**src/rtl/uart_host_pkg.sv**
```systemverilog
// Shared types and constants for the host-side UART transmitter and its FIFO.
package uart_host_pkg;

   typedef enum logic [1:0] {
      IDLE  = 2'd0,
      START = 2'd1,
      DATA  = 2'd2,
      STOP  = 2'd3
   } tx_state_e;

   localparam int unsigned DATA_BITS = 8;

   // Occupancy counter must represent 0..depth inclusive.
   function automatic int unsigned count_width(input int unsigned depth);
      return $clog2(depth) + 1;
   endfunction

endpackage

```
**src/rtl/uart_host_fifo.sv**
```systemverilog
// Synchronous show-ahead FIFO with registered FULL/EMPTY/COUNT flags.
module uart_host_fifo
   import uart_host_pkg::*;
#(
   parameter int unsigned DEPTH = 4,
   parameter int unsigned WIDTH = 8
) (
   input  logic                            CLK,
   input  logic                            RESET,
   input  logic                            WR_EN,
   input  logic [WIDTH-1:0]                WR_DATA,
   input  logic                            RD_EN,
   output logic [WIDTH-1:0]                RD_DATA,
   output logic                            FULL,
   output logic                            EMPTY,
   output logic [count_width(DEPTH)-1:0]   COUNT
);

   localparam int unsigned PTR_W = $clog2(DEPTH);
   localparam int unsigned CNT_W = count_width(DEPTH);

   logic [WIDTH-1:0] mem [DEPTH];
   logic [PTR_W-1:0] wr_ptr_q;
   logic [PTR_W-1:0] rd_ptr_q;
   logic [CNT_W-1:0] count_d;
   logic             wr_ok_c;
   logic             rd_ok_c;

   // A write while full is refused even if a pop frees a slot this cycle.
   assign wr_ok_c = WR_EN && !FULL;
   assign rd_ok_c = RD_EN && !EMPTY;
   assign RD_DATA = mem[rd_ptr_q];

   always_comb begin
      count_d = COUNT;
      if (wr_ok_c && !rd_ok_c) begin
         count_d = COUNT + CNT_W'(1);
      end else if (rd_ok_c && !wr_ok_c) begin
         count_d = COUNT - CNT_W'(1);
      end
   end

   always_ff @(posedge CLK) begin
      if (wr_ok_c) begin
         mem[wr_ptr_q] <= WR_DATA;
      end
   end

   always_ff @(posedge CLK) begin
      if (RESET) begin
         wr_ptr_q <= '0;
         rd_ptr_q <= '0;
         COUNT    <= '0;
         FULL     <= 1'b0;
         EMPTY    <= 1'b1;
      end else begin
         if (wr_ok_c) wr_ptr_q <= wr_ptr_q + PTR_W'(1);
         if (rd_ok_c) rd_ptr_q <= rd_ptr_q + PTR_W'(1);
         COUNT <= count_d;
         FULL  <= (count_d == CNT_W'(DEPTH));
         EMPTY <= (count_d == '0);
      end
   end

endmodule

```
**src/rtl/uart_host_tx.sv**
```systemverilog
// Host-side 8N1 UART transmitter (LSB first) fed from a small write FIFO.
module uart_host_tx
   import uart_host_pkg::*;
#(
   parameter int unsigned CLK_DIV    = 16,
   parameter int unsigned FIFO_DEPTH = 4,
   parameter int unsigned STOP_BITS  = 1
) (
   input  logic                                 CLK,
   input  logic                                 RESET,
   input  logic                                 WR_EN,
   input  logic [DATA_BITS-1:0]                 WR_DATA,
   output logic                                 FULL,
   output logic [count_width(FIFO_DEPTH)-1:0]   COUNT,
   output logic                                 OVERRUN,
   output logic                                 BUSY,
   output logic                                 TX_DONE,
   output logic                                 TXD
);

   localparam int unsigned DIV_W = $clog2(STOP_BITS * CLK_DIV);
   localparam int unsigned BIT_W = $clog2(DATA_BITS);
   localparam logic [DIV_W-1:0] BIT_LAST  = DIV_W'(CLK_DIV - 1);
   localparam logic [DIV_W-1:0] STOP_LAST = DIV_W'(STOP_BITS * CLK_DIV - 1);
   localparam logic [BIT_W-1:0] LAST_BIT  = BIT_W'(DATA_BITS - 1);

   tx_state_e            state_q, state_d;
   logic [DIV_W-1:0]     div_q, div_d;
   logic [BIT_W-1:0]     bitcnt_q, bitcnt_d;
   logic [DATA_BITS-1:0] sh_q, sh_d;
   logic                 txd_d;
   logic                 pop_c;
   logic                 fifo_empty;
   logic [DATA_BITS-1:0] fifo_rd_data;

   uart_host_fifo #(
      .DEPTH (FIFO_DEPTH),
      .WIDTH (DATA_BITS)
   ) u_fifo (
      .CLK     (CLK),
      .RESET   (RESET),
      .WR_EN   (WR_EN),
      .WR_DATA (WR_DATA),
      .RD_EN   (pop_c),
      .RD_DATA (fifo_rd_data),
      .FULL    (FULL),
      .EMPTY   (fifo_empty),
      .COUNT   (COUNT)
   );

   // Next-state, divider, shifter and line level.
   always_comb begin
      state_d  = state_q;
      div_d    = div_q;
      bitcnt_d = bitcnt_q;
      sh_d     = sh_q;
      txd_d    = TXD;
      pop_c    = 1'b0;

      case (state_q)
         IDLE: begin
            txd_d = 1'b1;
            if (!fifo_empty) begin
               pop_c   = 1'b1;
               sh_d    = fifo_rd_data;
               div_d   = BIT_LAST;
               txd_d   = 1'b0;
               state_d = START;
            end
         end
         START: begin
            if (div_q == '0) begin
               txd_d    = sh_q[0];
               bitcnt_d = '0;
               div_d    = BIT_LAST;
               state_d  = DATA;
            end else begin
               div_d = div_q - DIV_W'(1);
            end
         end
         DATA: begin
            if (div_q == '0) begin
               if (bitcnt_q == LAST_BIT) begin
                  txd_d   = 1'b1;
                  div_d   = STOP_LAST;
                  state_d = STOP;
               end else begin
                  sh_d     = sh_q >> 1;
                  txd_d    = sh_q[1];
                  bitcnt_d = bitcnt_q + BIT_W'(1);
                  div_d    = BIT_LAST;
               end
            end else begin
               div_d = div_q - DIV_W'(1);
            end
         end
         STOP: begin
            if (div_q == '0) begin
               // Chain straight into the next start bit when more data is queued.
               if (!fifo_empty) begin
                  pop_c   = 1'b1;
                  sh_d    = fifo_rd_data;
                  div_d   = BIT_LAST;
                  txd_d   = 1'b0;
                  state_d = START;
               end else begin
                  txd_d   = 1'b1;
                  state_d = IDLE;
               end
            end else begin
               div_d = div_q - DIV_W'(1);
            end
         end
         default: begin
            state_d = IDLE;
            txd_d   = 1'b1;
         end
      endcase
   end

   always_ff @(posedge CLK) begin
      if (RESET) begin
         state_q  <= IDLE;
         div_q    <= '0;
         bitcnt_q <= '0;
         sh_q     <= '0;
         TXD      <= 1'b1;
         BUSY     <= 1'b0;
         TX_DONE  <= 1'b0;
         OVERRUN  <= 1'b0;
      end else begin
         state_q  <= state_d;
         div_q    <= div_d;
         bitcnt_q <= bitcnt_d;
         sh_q     <= sh_d;
         TXD      <= txd_d;
         BUSY     <= (state_d != IDLE);
         // High during the last cycle of the final stop bit.
         TX_DONE  <= (state_d == STOP) && (div_d == '0);
         OVERRUN  <= WR_EN && FULL;
      end
   end

endmodule

```
**config.mk**
```make
export PLATFORM = asap7
export DESIGN_NAME = uart_host_tx
export DESIGN_NICKNAME = d
export VERILOG_FILES = /design/src/rtl/uart_host_pkg.sv /design/src/rtl/uart_host_fifo.sv /design/src/rtl/uart_host_tx.sv
export SDC_FILE = /design/constraint.sdc
export NUM_CORES = 1
export LEC_CHECK = 0
export BUFFER_PORTS_ARGS = -buffer_cell BUFx2_ASAP7_75t_R
export CORE_ASPECT_RATIO = 1.75
export CORE_MARGIN = 1
export CORE_UTILIZATION = 60
export CORNER = WC
export CTS_CLUSTER_DIAMETER = 5
export DETAILED_ROUTE_END_ITERATION = 16
export HOLD_SLACK_MARGIN = 6.0
export PLACE_DENSITY_LB_ADDON = 0.08
export RECOVER_POWER = 100
export SLEW_MARGIN = 25
export SYNTH_ARGS = -nofsm -noshare
export SYNTH_HDL_FRONTEND = slang
export SYNTH_SLANG_ARGS = --single-unit
```
**constraint.sdc**
```tcl
# times in ps, capacitances in fF
create_clock -name CLK -period 970 [get_ports CLK]
set_input_delay 194 -clock CLK [delete_from_list [all_inputs] [get_ports CLK]]
set_output_delay 194 -clock CLK [all_outputs]
set_load 0.5 [all_outputs]
```
**asap7_excerpts/config.mk**
```make
# From asap7/config.mk (excerpt)
# A value set with ?= is a default, which the design's own settings replace.
export DONT_USE_CELLS          = *x1p*_ASAP7* *xp*_ASAP7*
export DONT_USE_CELLS          += SDF* ICG*
export IO_PLACER_H             ?= M4
export IO_PLACER_V             ?= M5
export MIN_ROUTING_LAYER       ?= M2
export MIN_CLK_ROUTING_LAYER   ?= M4
export MAX_ROUTING_LAYER       ?= M7
```
**asap7_excerpts/tech.lef**
```lef
# From asap7/lef/asap7_tech_1x_201209.lef (excerpt)
LAYER M1
  TYPE ROUTING ;
  DIRECTION VERTICAL ;
  PITCH 0.036 ;
  WIDTH 0.018 ;
END M1
LAYER M2
  TYPE ROUTING ;
  DIRECTION HORIZONTAL ;
  WIDTH 0.018 ;
  PITCH 0.045 0.036 ;
END M2
LAYER M3
  TYPE ROUTING ;
  DIRECTION VERTICAL ;
  PITCH 0.036 ;
  WIDTH 0.018 ;
END M3
LAYER M4
  TYPE ROUTING ;
  DIRECTION HORIZONTAL ;
  PITCH 0.048 ;
  WIDTH 0.024 ;
END M4
LAYER M5
  TYPE ROUTING ;
  DIRECTION VERTICAL ;
  PITCH 0.048 ;
  WIDTH 0.024 ;
END M5
LAYER M6
  TYPE ROUTING ;
  DIRECTION HORIZONTAL ;
  PITCH 0.064 ;
  WIDTH 0.032 ;
END M6
LAYER M7
  TYPE ROUTING ;
  DIRECTION VERTICAL ;
  PITCH 0.064 ;
  WIDTH 0.032 ;
  TYPE ROUTING ;
  DIRECTION VERTICAL ;
END M7
# From asap7/lef/asap7sc7p5t_28_R_1x_220121a.lef (excerpt)
SITE asap7sc7p5t
  CLASS CORE ;
  SIZE 0.054 BY 0.270 ;
END asap7sc7p5t
```
**asap7_excerpts/setRC.tcl**
```tcl
# From asap7/setRC.tcl (excerpt)
# Resistance in kohm and capacitance in fF, per um of wire. Final timing uses extracted values instead.
set_layer_rc -layer M2 -resistance 4.62311E-02 -capacitance 1.84542E-01
set_layer_rc -layer M3 -resistance 3.63251E-02 -capacitance 1.53955E-01
set_layer_rc -layer M4 -resistance 2.03083E-02 -capacitance 1.89434E-01
set_layer_rc -layer M5 -resistance 1.93005E-02 -capacitance 1.71593E-01
set_layer_rc -layer M6 -resistance 1.18619E-02 -capacitance 1.76146E-01
set_layer_rc -layer M7 -resistance 1.25311E-02 -capacitance 1.47030E-01
set_wire_rc -signal -resistance 3.23151E-02 -capacitance 1.73323E-01
set_wire_rc -clock -resistance 5.13971E-02 -capacitance 1.44549E-01
```
**asap7_excerpts/cells.lib**
```liberty
/* Excerpt of the cell library that the flow read, with its values unchanged. Cells: for some kinds
   of gate, the type with the most instances after synthesis (run 1). Some cells of the worst setup
   path after layout (run 1) are included. Delay tables are given for some arcs of that path, cut to
   the rows and columns near its slews and loads. All files have the units and conditions of the
   first. Everything else is left out. */
/* asap7/lib/NLDM/asap7sc7p5t_AO_RVT_SS_nldm_211120.lib.gz */
library (asap7sc7p5t_AO_RVT_SS_nldm_211120) {
  delay_model : table_lookup;
  capacitive_load_unit (1,ff);
  leakage_power_unit : "1pW";
  time_unit : "1ps";
  voltage_unit : "1V";
  input_threshold_pct_fall : 50;
  input_threshold_pct_rise : 50;
  nom_temperature : 100;
  nom_voltage : 0.63;
  output_threshold_pct_fall : 50;
  output_threshold_pct_rise : 50;
  slew_lower_threshold_pct_fall : 10;
  slew_lower_threshold_pct_rise : 10;
  slew_upper_threshold_pct_fall : 90;
  slew_upper_threshold_pct_rise : 90;
  operating_conditions (PVT_0P63V_100C) {
    process : 1;
    temperature : 100;
    voltage : 0.63;
  }
  cell (AO21x1_ASAP7_75t_R) {
    area : 0.08748;
    leakage_power () {
      value : 1595.57;
    }
    pin (Y) {
      direction : output;
      function : "(A1 * A2) + (B)";
      max_capacitance : 46.08;
    }
    pin (A1) {
      direction : input;
      capacitance : 0.514506;
    }
    pin (A2) {
      direction : input;
      capacitance : 0.528252;
    }
    pin (B) {
      direction : input;
      capacitance : 0.529141;
    }
  }
}
/* asap7/lib/NLDM/asap7sc7p5t_INVBUF_RVT_SS_nldm_220122.lib.gz */
library (asap7sc7p5t_INVBUF_RVT_SS_nldm_211120) {
  lu_table_template (delay_template_7x7_x1) {
    variable_1 : input_net_transition;
    variable_2 : total_output_net_capacitance;
  }
  cell (BUFx2_ASAP7_75t_R) {
    area : 0.0729;
    pin (Y) {
      direction : output;
      function : "A";
      max_capacitance : 92.16;
      timing () {
        related_pin : "A";
        timing_sense : positive_unate;
        timing_type : combinational;
        cell_fall (delay_template_7x7_x1) {
          index_1 ("40, 80");
          index_2 ("1.44, 2.88");
          values ( \
            "39.9892, 44.6455", \
            "51.0861, 56.051" \
          );
        }
      }
    }
    pin (A) {
      direction : input;
      capacitance : 0.5065;
    }
  }
  cell (INVx1_ASAP7_75t_R) {
    area : 0.04374;
    leakage_power () {
      value : 707.158;
    }
    pin (Y) {
      direction : output;
      function : "!A";
      max_capacitance : 46.08;
      timing () {
        related_pin : "A";
        timing_sense : negative_unate;
        timing_type : combinational;
        cell_fall (delay_template_7x7_x1) {
          index_1 ("80, 160");
          index_2 ("1.44, 2.88");
          values ( \
            "32.2549, 44.0278", \
            "43.8698, 60.0924" \
          );
        }
      }
    }
    pin (A) {
      direction : input;
      capacitance : 0.578766;
    }
  }
}
/* asap7/lib/NLDM/asap7sc7p5t_SEQ_RVT_SS_nldm_220123.lib */
library (asap7sc7p5t_SEQ_RVT_SS_nldm_220123) {
  lu_table_template (delay_template_7x7) {
    variable_1 : input_net_transition;
    variable_2 : total_output_net_capacitance;
  }
  cell (DFFHQNx1_ASAP7_75t_R) {
    area : 0.2916;
    leakage_power () {
      value : 3148.24;
    }
    pin (QN) {
      direction : output;
      function : "IQN";
      max_capacitance : 46.08;
      timing () {
        related_pin : "CLK";
        timing_sense : non_unate;
        timing_type : rising_edge;
        cell_rise (delay_template_7x7) {
          index_1 ("20, 40");
          index_2 ("5.76, 11.52");
          values ( \
            "115.641, 153.635", \
            "122.435, 160.434" \
          );
        }
      }
    }
    pin (CLK) {
      direction : input;
      capacitance : 0.446638;
    }
    pin (D) {
      direction : input;
      capacitance : 0.524726;
    }
    ff (IQN,IQNN) {
      clocked_on : "CLK";
      next_state : "!D";
    }
  }
}
/* asap7/lib/NLDM/asap7sc7p5t_SIMPLE_RVT_SS_nldm_211120.lib.gz */
library (asap7sc7p5t_SIMPLE_RVT_SS_nldm_211120) {
  cell (NAND2x1_ASAP7_75t_R) {
    area : 0.08748;
    leakage_power () {
      value : 1019.9;
    }
    pin (Y) {
      direction : output;
      function : "(!A) + (!B)";
      max_capacitance : 46.08;
    }
    pin (A) {
      direction : input;
      capacitance : 0.924899;
    }
    pin (B) {
      direction : input;
      capacitance : 0.924444;
    }
  }
  cell (NOR2x1_ASAP7_75t_R) {
    area : 0.08748;
    leakage_power () {
      value : 1352.53;
    }
    pin (Y) {
      direction : output;
      function : "(!A * !B)";
      max_capacitance : 46.08;
    }
    pin (A) {
      direction : input;
      capacitance : 0.940205;
    }
    pin (B) {
      direction : input;
      capacitance : 0.955654;
    }
  }
}
```
Word-level counts from Yosys, hierarchy flattened. Memories as Yosys holds them, arrays and structs flattened. A register that Yosys moved wholly into a read port is not among the register bits. Index checks and enable logic that the tools add are counted.

Multiplexer cells: 35. Eq/ne operators: 10. $add $sub $neg: 6. Reduce and logical (&&, ||, !) cells: 21.

Operators by type and width (number): 8-bit 2-to-1 mux (4); 8-bit one-hot mux with 3 select lines (1); 3-bit 2-to-1 mux (5); 2-bit 2-to-1 mux (7); 4-bit 2-to-1 mux (3); 4-bit one-hot mux with 3 select lines (1); 1-bit 2-to-1 mux (10); 4-bit logical NOT (2); 2-bit != test (second input constant) (4); 2-bit one-hot mux with 4 select lines (1); 4-bit AND reduction (2); 3-bit by 1-bit adder with 3-bit output (second input constant) (2); 2-bit equality test (second input constant) (3); 3-bit equality test (second input constant) (2); 1-bit logical AND (6); 3-bit one-hot mux with 2 select lines (1); 2-bit by 1-bit adder with 2-bit output (second input constant) (2); 1-bit logical NOT (4); 1-bit one-hot mux with 4 select lines (1); 2-bit nonzero test (2); 4-bit by 1-bit subtractor with 4-bit output (second input constant) (1); 3-bit logical NOT (1); 3-bit AND reduction (1); 3-bit nonzero test (1); other kinds (5) (5).

Bits in writable memories: 32. Input port bits: 11. Logic and storage cells: 86. Memories: 1. Flip-flop bits (word level): 30. Output and inout bits: 8.

Memories: u_fifo.mem (depth 4, width 8, rd ports 1, clocked after Yosys merged registers in 1, write ports 1, RTL line uart_host_fifo.sv:22) `logic [WIDTH-1:0] mem [DEPTH];`.

Logic depth before layout (Yosys ltp). Gate-level depths: netlist (run 1).

Depth in word-level cells: 8. Gate-level depth with buffers: 7. Gate-level depth less buffers: 5.

Hierarchy. From an unflattened synthesis (run 1), not the netlist that was laid out.

Cell total of the unflattened synthesis: 368. Area total of the unflattened synthesis: 47.327 µm².

Modules (own cells, without submodules): uart_host_fifo (instances 1, sequential area each 12.539 µm², cells each 221, area an instance 29.116 µm²); uart_host_tx (instances 1, sequential area each 6.124 µm², cells each 147, area an instance 18.210 µm²).

Worst setup path after synthesis (run 1). Ideal clock, no wire load.

Kind: input to register. Start point: input WR_EN. End point: memory u_fifo.mem[3][5]. Slack: 535.7 ps. Stages: 6. Setup time: 28.4 ps. Arrival time: 405.9 ps. Path through: NAND2x2 OR3x1 BUFx2 BUFx2 NAND2x1 OA21x2.

Longest elaborated chain between the ends: 3.

RTL lines: from (decl) (RTL line uart_host_tx.sv:11) `input logic WR_EN,`; 1-bit logical AND (RTL line uart_host_fifo.sv:30) `assign wr_ok_c = WR_EN && !FULL;`; 1-bit 2-to-1 mux (RTL line uart_host_fifo.sv:44) `if (wr_ok_c) begin`; 1-bit 2-to-1 mux (not written as such) (RTL line uart_host_fifo.sv:45) `mem[wr_ptr_q] <= WR_DATA;`; to (decl) (RTL line uart_host_fifo.sv:22).

Every way passes these cells.

Worst setup path in the final report (run 1).
Start point: register u_fifo.COUNT[0]. End point: output COUNT[0].

RTL lines: from (decl) (RTL line uart_host_fifo.sv:16) `output logic [count_width(DEPTH)-1:0] COUNT`; from (signal assigned) (RTL line uart_host_fifo.sv:59) `COUNT <= count_d;`; to (decl) (RTL line uart_host_tx.sv:14) `output logic [count_width(FIFO_DEPTH)-1:0] COUNT,`.

No word-level cell between the ends.

Use of the excerpt's cells after synthesis (run 1).
Instances and area: DFFHQNx1 (number 64, area of all instances 18.662 µm²); NOR2x1 (number 42, area of all instances 3.674 µm²); NAND2x1 (number 38, area of all instances 3.324 µm²); INVx1 (number 35, area of all instances 1.531 µm²); AO21x1 (number 32, area of all instances 2.799 µm²); BUFx2 (number 29, area of all instances 2.114 µm²); types not in the excerpt (25) (number 122, area of all instances 13.603 µm²); total (number 362, area of all instances 45.708 µm²).

Worst setup path after layout (run 1), arc by arc. With extracted wires. A load is pins plus wire; the timer also models wire resistance, so a delay can differ from the table's value at that load.

Kind: register to output. Launch clock arrival: 88.7 ps.

Arc by arc: DFFHQNx1 (timing arc CLK to QN, edge in and out rise to rise, wire delay to the input 0.0 ps, slew at the input 32.2 ps, load 6.55 fF, cell delay 124.5 ps); INVx1 (timing arc A to Y, edge in and out rise to fall, wire delay to the input 0.7 ps, slew at the input 111.2 ps, load 2.68 fF, cell delay 48.3 ps); BUFx2 (timing arc A to Y, edge in and out fall to fall, wire delay to the input 0.1 ps, slew at the input 53.6 ps, load 0.68 fF, cell delay 41.2 ps).

Arrival time: 303.6 ps. Required time: 776.0 ps. Slack: 472.4 ps.

==> flow_metrics.tcl, run 1 <==
set metrics [dict create \
    die_area_um2 116 \
    yosys.area.top_type "DFFHQNx1" \
    io_pins 19 \
    post-route-util_pct 67.1 \
    drt_iter0_drc 35 \
    slew_headroom_pct 32.0 \
    setup_tns_ps 0 \
    die_y_um 13.5 \
    fp-row-count 42 \
    track_usage_pct 8.28 \
    maxCapViolCount 0 \
    finalHoldViolCount 0 \
    fmax_mhz 2010 \
    final_common_cell "DFFHQNx1" \
    grt_max_degree 30 \
    routed-wl-m3_um 398 \
    syn_inst 362 \
    syn_area_um2 45.7 \
    skew_ps 6.00 \
    grt_overflow_total 0 \
    post-route-period-util_pct 51.3 \
    synthesis.nets 373 \
    ys_ff_latch 64 \
    cp.arrival_ps 304 \
    vdd_drop_max_mv 1.57 \
    detail_route.vias_per_cell 6.47 \
    worstHoldPathType "reg -> reg" \
    cts_setup_buffers 0 \
    antenna_left 0 \
    synth_top_area_share_pct 40.8 \
    setup_viol 0 \
    drive_gt1_share_pct 27.3 \
    numPortBuffers 18 \
    worst-r2r-setup-slack_ps 478 \
    vias 2955 \
    cts_made_buffers 9 \
    wl_m2_um 267 \
    area_growth_pct 8.74 \
    cellPowerDensity_nw_per_um2 6020 \
    startpoint "u_fifo.COUNT[0]" \
    place_congestion 0.579 \
    ys.flop_type "DFFHQNx1" \
    status "finished, final reports clean" \
    drtPass1Iterations 4 \
    rsz0062_at_grt "no" \
    tightest_slew_ps 218 \
    h-tree-depth 3 \
    reg2reg_depth 5 \
    drv_slew 0 \
    clkLatencyLatePin_ps 89 \
    async_flop_share_pct 0 \
    pre_cts_slack_ps 452 \
    syn_area_per_cell_um2 0.126 \
    holdBufCountCts 0 \
    hpwl_um 525 \
    design_area_um2 49.7 \
    cts_sinks 64 \
    core_area_um2 74.1 \
    cellLeakagePower_nw 552 \
    final_nets 379 \
    yosysSeqAreaShare_pct 40.8 \
    timing.rr.start "state_q[1]" \
    endpoint_kind "output port" \
    cp_max_fo 9 \
    grt_pass1_wl_mm 1.24 \
    yosysUniqueCellTypes 31 \
    m4_length_um 30 \
    post_cts_resized 0 \
    yosysWarnings 1 \
    wire_per_inst_um 1.58 \
    finalWirelength_um 724 \
    crit_required_ps 776 \
    fp.dieW_um 8.60 \
    clk_pin_slew_ps 32 \
    setup_slack_ps 472 \
    place_area_um2 47.6 \
    min_period_ps 498 \
    ctsLongestPathBuffers 2 \
    crit_end "COUNT[0]" \
    grt_pass1_vias 2869 \
    ys_top_cells_by_area "DFFHQNx1 41%, NOR2x1 8.0%, NAND2x1 7.3%" \
    cts_tree "built" \
    crit_path_start_kind "register" \
    final_cell_mix "64 x DFFHQNx1, 43 x NOR2x1, 39 x NAND2x1, 35 x INVx1, 32 x AO21x1" \
    drc 0 \
    r2r-end "u_fifo.FULL" \
    clockRootBuffer "BUFx4" \
    crit_type "reg -> out" \
    start_util_pct 61.7 \
    n_fill_cell 419 \
    holdWs_ps 90.6 \
    diodes 0 \
]
[area by class of cell]
type | count | area [µm²] | share of cell area [%]
clock buffer | 16 | 2.06 | 4.14
inverter | 35 | 1.53 | 3.08
multi-input combinational | 233 | 23.2 | 46.6
sequential | 64 | 18.7 | 37.5
tap | 84 | 2.45 | 4.93
timing repair buffer | 25 | 1.82 | 3.67
[metrics by stage]
step | std cells | total power [W]
after CTS | 453 | 0.000300
after global placement | 435 | 0.000249
after global routing | 457 | 0.000310
after floorplan | 362 | 0.000240
after detailed placement | 437 | 0.000250
final | 457 | 0.000299
[state kept, by name, summed over array words and instances (netlist names), named ones only]
| name | cells |
|---|---|
| u_fifo.COUNT | 3 |
| u_fifo.mem | 32 |
| BUSY | 1 |
| OVERRUN | 1 |
| div_q | 4 |
| TX_DONE | 1 |
| TXD | 1 |
| state_q | 2 |
| u_fifo.FULL | 1 |
| u_fifo.rd_ptr_q | 2 |
| bitcnt_q | 3 |
| sh_q | 8 |
| u_fifo.EMPTY | 1 |
| u_fifo.wr_ptr_q | 2 |
[power breakdown]
| part | total (W) | switching, W | internal [W] |
|---|---|---|---|
| Clock | 0.0000511 | 0.0000207 | 0.0000304 |
| Sequential | 0.000130 | 0.0000245 | 0.000106 |
| Combinational | 0.000118 | 0.0000513 | 0.0000662 |
[logic make-up after synthesis]
family	after synthesis	synth area share, %
and+or+nand+nor	140	28.6
AOI/OAI and AO/OA	88	20.7
buffers and inverters	65	8.17
DFF	64	40.8
xor gates and xnor gates	5	1.75
[synthesized netlist by cell type, types with 5 or more instances]
cell	n
AND4x1	6
OA21x2	18
AND2x2	10
DFFHQNx1	64
AND3x1	8
BUFx2	29
OR2x2	6
OR5x1	5
AO32x1	7
OA211x2	19
XNOR2x2	5
AO21x1	32
NOR2x1	42
NAND2x1	38
INVx1	35
OR3x1	12
[critical path: stages (launching register included)]
cell	delay [ps]
DFFHQNx1	125
INVx1	48
BUFx2	41
[worst min-delay path by stage]
stage / to / startpoint / cells after the start
final: bitcnt_q[2] / bitcnt_q[2] / 1
after global routing: bitcnt_q[2] / bitcnt_q[2] / 1
after CTS: bitcnt_q[2] / bitcnt_q[2] / 1
after detailed placement: bitcnt_q[2] / bitcnt_q[2] / 1
after global placement: bitcnt_q[2] / bitcnt_q[2] / 1
after floorplan: bitcnt_q[2] / bitcnt_q[2] / 1
[layer usage]
layer | up-vias | share of wire, % | global-route usage, %
M7 | - | 0 | 0
M6 | 0 | 0 | 0
M5 | 0 | 3.7 | 3.82
M4 | 25 | 4.1 | 1.91
M3 | 123 | 55 | 19.1
M2 | 1569 | 37 | 15.2
M1 | 1238 | - | -
Power figures use the tool's default switching activity.
==> inputs of run 2 (changes only) <==
Clock period 970 ps to 475 ps, I/O delays scaled along.
==> run 2 against run 1 <==
  * Combinational power is 110% higher
  * Global-route usage about the same
  * Final cell count increased by 1.5%
  * Power rose by 99%
  * Non-clock buffer count rose by 8
  * Die area did not move
  * Clock power increased by 65%
==> flow_metrics.tcl, run 2 (same netlist as run 1, synthesis figures left out) <==
set metrics [dict create \
    cp.arrival_ps 508 \
    crit_type "reg -> reg" \
    grt_pass1_wl_mm 1.25 \
    startpoint "div_q[1]" \
    grt_pass1_vias 2821 \
    largest_register "u_fifo.mem" \
    fp-row-count 42 \
    rsz0062_at_grt "no" \
    setup_tns_ps 0 \
    drt_iter0_drc 37 \
    endpoint_kind "register" \
    grt_overflow_total 0 \
    fp.dieW_um 8.60 \
    final_cell_mix "64 x DFFHQNx1, 43 x NOR2x1, 39 x NAND2x1, 35 x INVx1" \
    drv_slew 0 \
    ctsLongestPathBuffers 2 \
    setup_viol 0 \
    finalWirelength_um 742 \
    final_common_cell "DFFHQNx1" \
    hpwl_um 533 \
    min_path_cells 2 \
    skew_ps 5.92 \
    r2r-end "u_fifo.FULL" \
    final_nets 387 \
    vias 2984 \
    post-route-util_pct 67.3 \
    finalNonFillerCells 464 \
    worstHoldPathType "in -> reg" \
    io_pins 19 \
    drtPass1Iterations 4 \
    post-route-period-util_pct 93.2 \
    post_cts_resized 0 \
    drc 0 \
    seqCellArea_um2 18.7 \
    timing.rr.start "div_q[1]" \
    crit_path_start_kind "register" \
    wire_per_inst_um 1.60 \
    clkLatencyLatePin_ps 88 \
    cts_setup_buffers 0 \
    reg.largest.list "u_fifo.mem (32), sh_q (8), div_q (4)" \
    reg2reg_depth 5 \
    cts_tree "built" \
    cellPowerDensity_nw_per_um2 11900 \
    cts_made_buffers 9 \
    drive_gt1_share_pct 28.7 \
    grt_max_degree 29 \
    detail_route.vias_per_cell 6.43 \
    min_period_ps 443 \
    maxCapViolCount 0 \
    status "finished, final reports clean" \
    clk_pin_slew_ps 31 \
    place_congestion 0.552 \
    tightest_slew_ps 157 \
    start_util_pct 61.7 \
    vdd_drop_max_mv 3.22 \
    cts_sinks 64 \
    crit_required_ps 541 \
    holdBufCountCts 0 \
    finalHoldViolCount 0 \
    worst-r2r-setup-slack_ps 32 \
    track_usage_pct 8.31 \
    largest_reg_flops 32 \
    h-tree-depth 3 \
    cp_max_fo 9 \
    die_area_um2 116 \
    n_fill_cell 413 \
    antenna_left 0 \
    core_area_um2 74.1 \
    multi_input_area_um2 23.2 \
    dpl.cell_count 447 \
    fmax_mhz 2260 \
    diodes 0 \
    clockRootBuffer "BUFx4" \
    numPortBuffers 18 \
    area_growth_pct 9.03 \
    slew_headroom_pct 51.0 \
    crit_end "u_fifo.FULL" \
    cellLeakagePower_nw 551 \
    die_y_um 13.5 \
]
run 2: layout make-up:
class                   count  share of cell area (%)
multi-input cells         233                    46.5
flip-flops and latches     64                    37.4
well taps                  84                    4.92
repair buffers             33                    4.89
inverters                  35                    3.07
clock buffers              13                    2.87
clock inverters             2                   0.293
run 2: through the flow:
stage	area, µm²	setup slack [ps]	hold slack, ps	power [W]
after floorplan	45.7	60.1	85.6	0.000490
after global placement	48.2	56.1	89.8	0.000514
after detailed placement	48.2	52.1	89.7	0.000515
after CTS	49.8	51.9	40.7	0.000597
after global routing	49.8	23.0	36.7	0.000617
final	49.8	32.4	42.6	0.000594
run 2: power by group:
| part | internal, W | switching (W) | total (W) |
|---|---|---|---|
| combinational | 0.000138 | 0.000114 | 0.000253 |
| clock | 0.0000424 | 0.0000417 | 0.0000841 |
| sequential | 0.000216 | 0.0000415 | 0.000257 |
| total | 0.000396 | 0.000198 | 0.000594 |
run 2: worst min path at each step:
stage,startpoint,slack [ps],endpoint
2_1_floorplan,bitcnt_q[2],86,bitcnt_q[2]
3_3_place_gp,bitcnt_q[2],90,bitcnt_q[2]
3_5_place_dp,bitcnt_q[2],90,bitcnt_q[2]
4_1_cts,WR_DATA[7],41,u_fifo.mem[2][7]
5_1_grt,WR_EN,37,OVERRUN
6_report,WR_EN,43,OVERRUN
run 2: worst max-delay path, cell delays in order, from the launching register on:
cell	delay (ps)
DFFHQNx1	102
AND4x1	93
AND4x2	79
OAI21x1	34
OR5x1	83
NAND3x1	30
run 2: metal layers:
layer / up-vias / wire length (µm) / global-route usage [%]
M1: 1253 / - / -
M2: 1587 / 264 / 15.7
M3: 116 / 416 / 19.1
M4: 28 / 34 / 1.88
M5: 0 / 27 / 3.46
M6: 0 / 0 / 0
M7: - / 0 / 0
==> inputs of run 3 (changes only) <==
Settings changed: REMOVE_ABC_BUFFERS set to 1.
==> run 3 against run 2 <==
  * Maximum frequency shrank 0.29%
  * Clock skew shrank 0.23 ps
  * Utilization grew 0.31 points
  * Design area increased by 0.47%
  * First-iteration DRC count rose by 5.4%
  * Clock power up 22%
  * Count of clock-buffer cells in the layout increased by 3
==> flow_metrics.tcl, run 3 (same netlist as run 1, synthesis figures left out) <==
set metrics [dict create \
    skew_ps 5.69 \
    wl_m2_um 259 \
    crit_type "reg -> reg" \
    h-tree-depth 3 \
    core_area_um2 74.1 \
    drv_slew 0 \
    rsz0062_at_grt "no" \
    io_pins 19 \
    drt_iter0_drc 39 \
    startpoint "div_q[1]" \
    crit_end "u_fifo.FULL" \
    clockRootBuffer "BUFx4" \
    holdBufCountCts 0 \
    m4_length_um 31 \
    grt_overflow_total 0 \
    status "finished, final reports clean" \
    maxCapViolCount 0 \
    drc 0 \
    endpoint_kind "register" \
    vdd_drop_max_mv 3.45 \
    finalNonFillerCells 461 \
    die_area_um2 116 \
    area_growth_pct 9.54 \
    reg.largest.list "u_fifo.mem (32), sh_q (8), div_q (4)" \
    post-route-period-util_pct 93.5 \
    cts_tree "built" \
    track_usage_pct 8.40 \
    post_cts_resized 0 \
    worst-r2r-setup-slack_ps 31 \
    post-route-util_pct 67.6 \
    design_area_um2 50.1 \
    slew_headroom_pct 29.6 \
    path_buf_inv 0 \
    final_nets 383 \
    vias 2991 \
    fmax_mhz 2250 \
    grt_max_degree 30 \
    ctsLongestPathBuffers 2 \
    start_util_pct 61.7 \
    reg2reg_depth 5 \
    place_area_um2 48.1 \
    clkLatencyLatePin_ps 89 \
    fp.dieW_um 8.60 \
    drtPass1Iterations 4 \
    diodes 0 \
    n_fill_cell 425 \
    timing.rr.start "div_q[1]" \
    cellLeakagePower_nw 557 \
    numPortBuffers 18 \
    cp_max_fo 9 \
    cellPowerDensity_nw_per_um2 12300 \
    routed-wl-m3_um 428 \
    place_congestion 0.555 \
    antenna_left 0 \
    grt_pass1_vias 2915 \
    slowest_stage "DFFHQNx1" \
    tightest_slew_ps 225 \
    min_period_ps 444 \
    die_y_um 13.5 \
    setup_viol 0 \
    r2r-end "u_fifo.FULL" \
    hpwl_um 547 \
    cp.arrival_ps 511 \
    setup_tns_ps 0 \
    largest_register "u_fifo.mem" \
    finalWirelength_um 747 \
    finalHoldViolCount 0 \
    drive_gt1_share_pct 28.4 \
    worstHoldPathType "in -> reg" \
    cts_setup_buffers 0 \
    cts_made_buffers 9 \
    final_cell_mix "64 x DFFHQNx1, 42 x NOR2x1, 39 x NAND2x1, 35 x INVx1, 32 x AO21x1" \
    critPathMaxStageDelay_ps 102 \
    grt_pass1_wl_mm 1.24 \
    dpl.cell_count 445 \
    fp-row-count 42 \
    clk_pin_slew_ps 32 \
    largest_reg_flops 32 \
    final_common_cell "DFFHQNx1" \
    crit_family "simple AND/OR/NAND/NOR gates" \
    detail_route.vias_per_cell 6.49 \
    cts_sinks 64 \
    crit_path_start_kind "register" \
    wire_per_inst_um 1.62 \
    cp_cell_sequence "AND4x1 > AND4x2 > OAI21x1 > OR5x1 > NAND3x1" \
    path_depth 5 \
    crit_required_ps 542 \
]
-- run 3: changes by cell type in the layout (fill, tap and decap cells not counted), sizes merged --
cell / before / now
INV: 37 / 35
BUF: 46 / 45
-- run 3: power breakdown --
part	internal, W	switching, W	total, W
Clock	0.0000595	0.0000430	0.000103
Sequential	0.000216	0.0000429	0.000259
Combinational	0.000137	0.000115	0.000252
Total	0.000413	0.000200	0.000613
-- run 3: through the flow --
step	worst slack [ps]	hold WS, ps	total power (W)
2_1_floorplan	42.4	84.3	0.000476
3_3_place_gp	55.9	92.6	0.000513
3_5_place_dp	52.2	92.8	0.000514
4_1_cts	48.9	38.9	0.000614
5_1_grt	23.3	36.3	0.000634
6_report	31.1	40.4	0.000613
-- run 3: worst min-delay path by stage --
stage / slack (ps) / cells after the start / end / start
2_1_floorplan: 84 / 1 / bitcnt_q[2] / bitcnt_q[2]
3_3_place_gp: 93 / 1 / bitcnt_q[2] / bitcnt_q[2]
3_5_place_dp: 93 / 1 / bitcnt_q[2] / bitcnt_q[2]
4_1_cts: 39 / 2 / u_fifo.mem[2][4] / WR_DATA[4]
5_1_grt: 36 / 2 / u_fifo.mem[1][3] / WR_DATA[3]
6_report: 40 / 2 / OVERRUN / WR_EN
-- run 3: metal layers --
metal | up-vias | part of all wire (%) | track usage [%]
M1 | 1246 | - | -
M2 | 1610 | 35 | 14.8
M3 | 106 | 57 | 19.6
M4 | 29 | 4.1 | 2.23
M5 | 0 | 3.7 | 3.90
M6 | 0 | 0 | 0
M7 | - | 0 | 0
-- run 3: area by class of cell --
class                      count  area [µm²]  area share (%)
sequential                    64        18.7            37.3
multi-input combinational    233        23.2            46.4
timing repair buffer          29        2.17            4.34
tap                           84        2.45            4.89
inverter                      35        1.53            3.06
clock buffer                  16        2.01            4.02
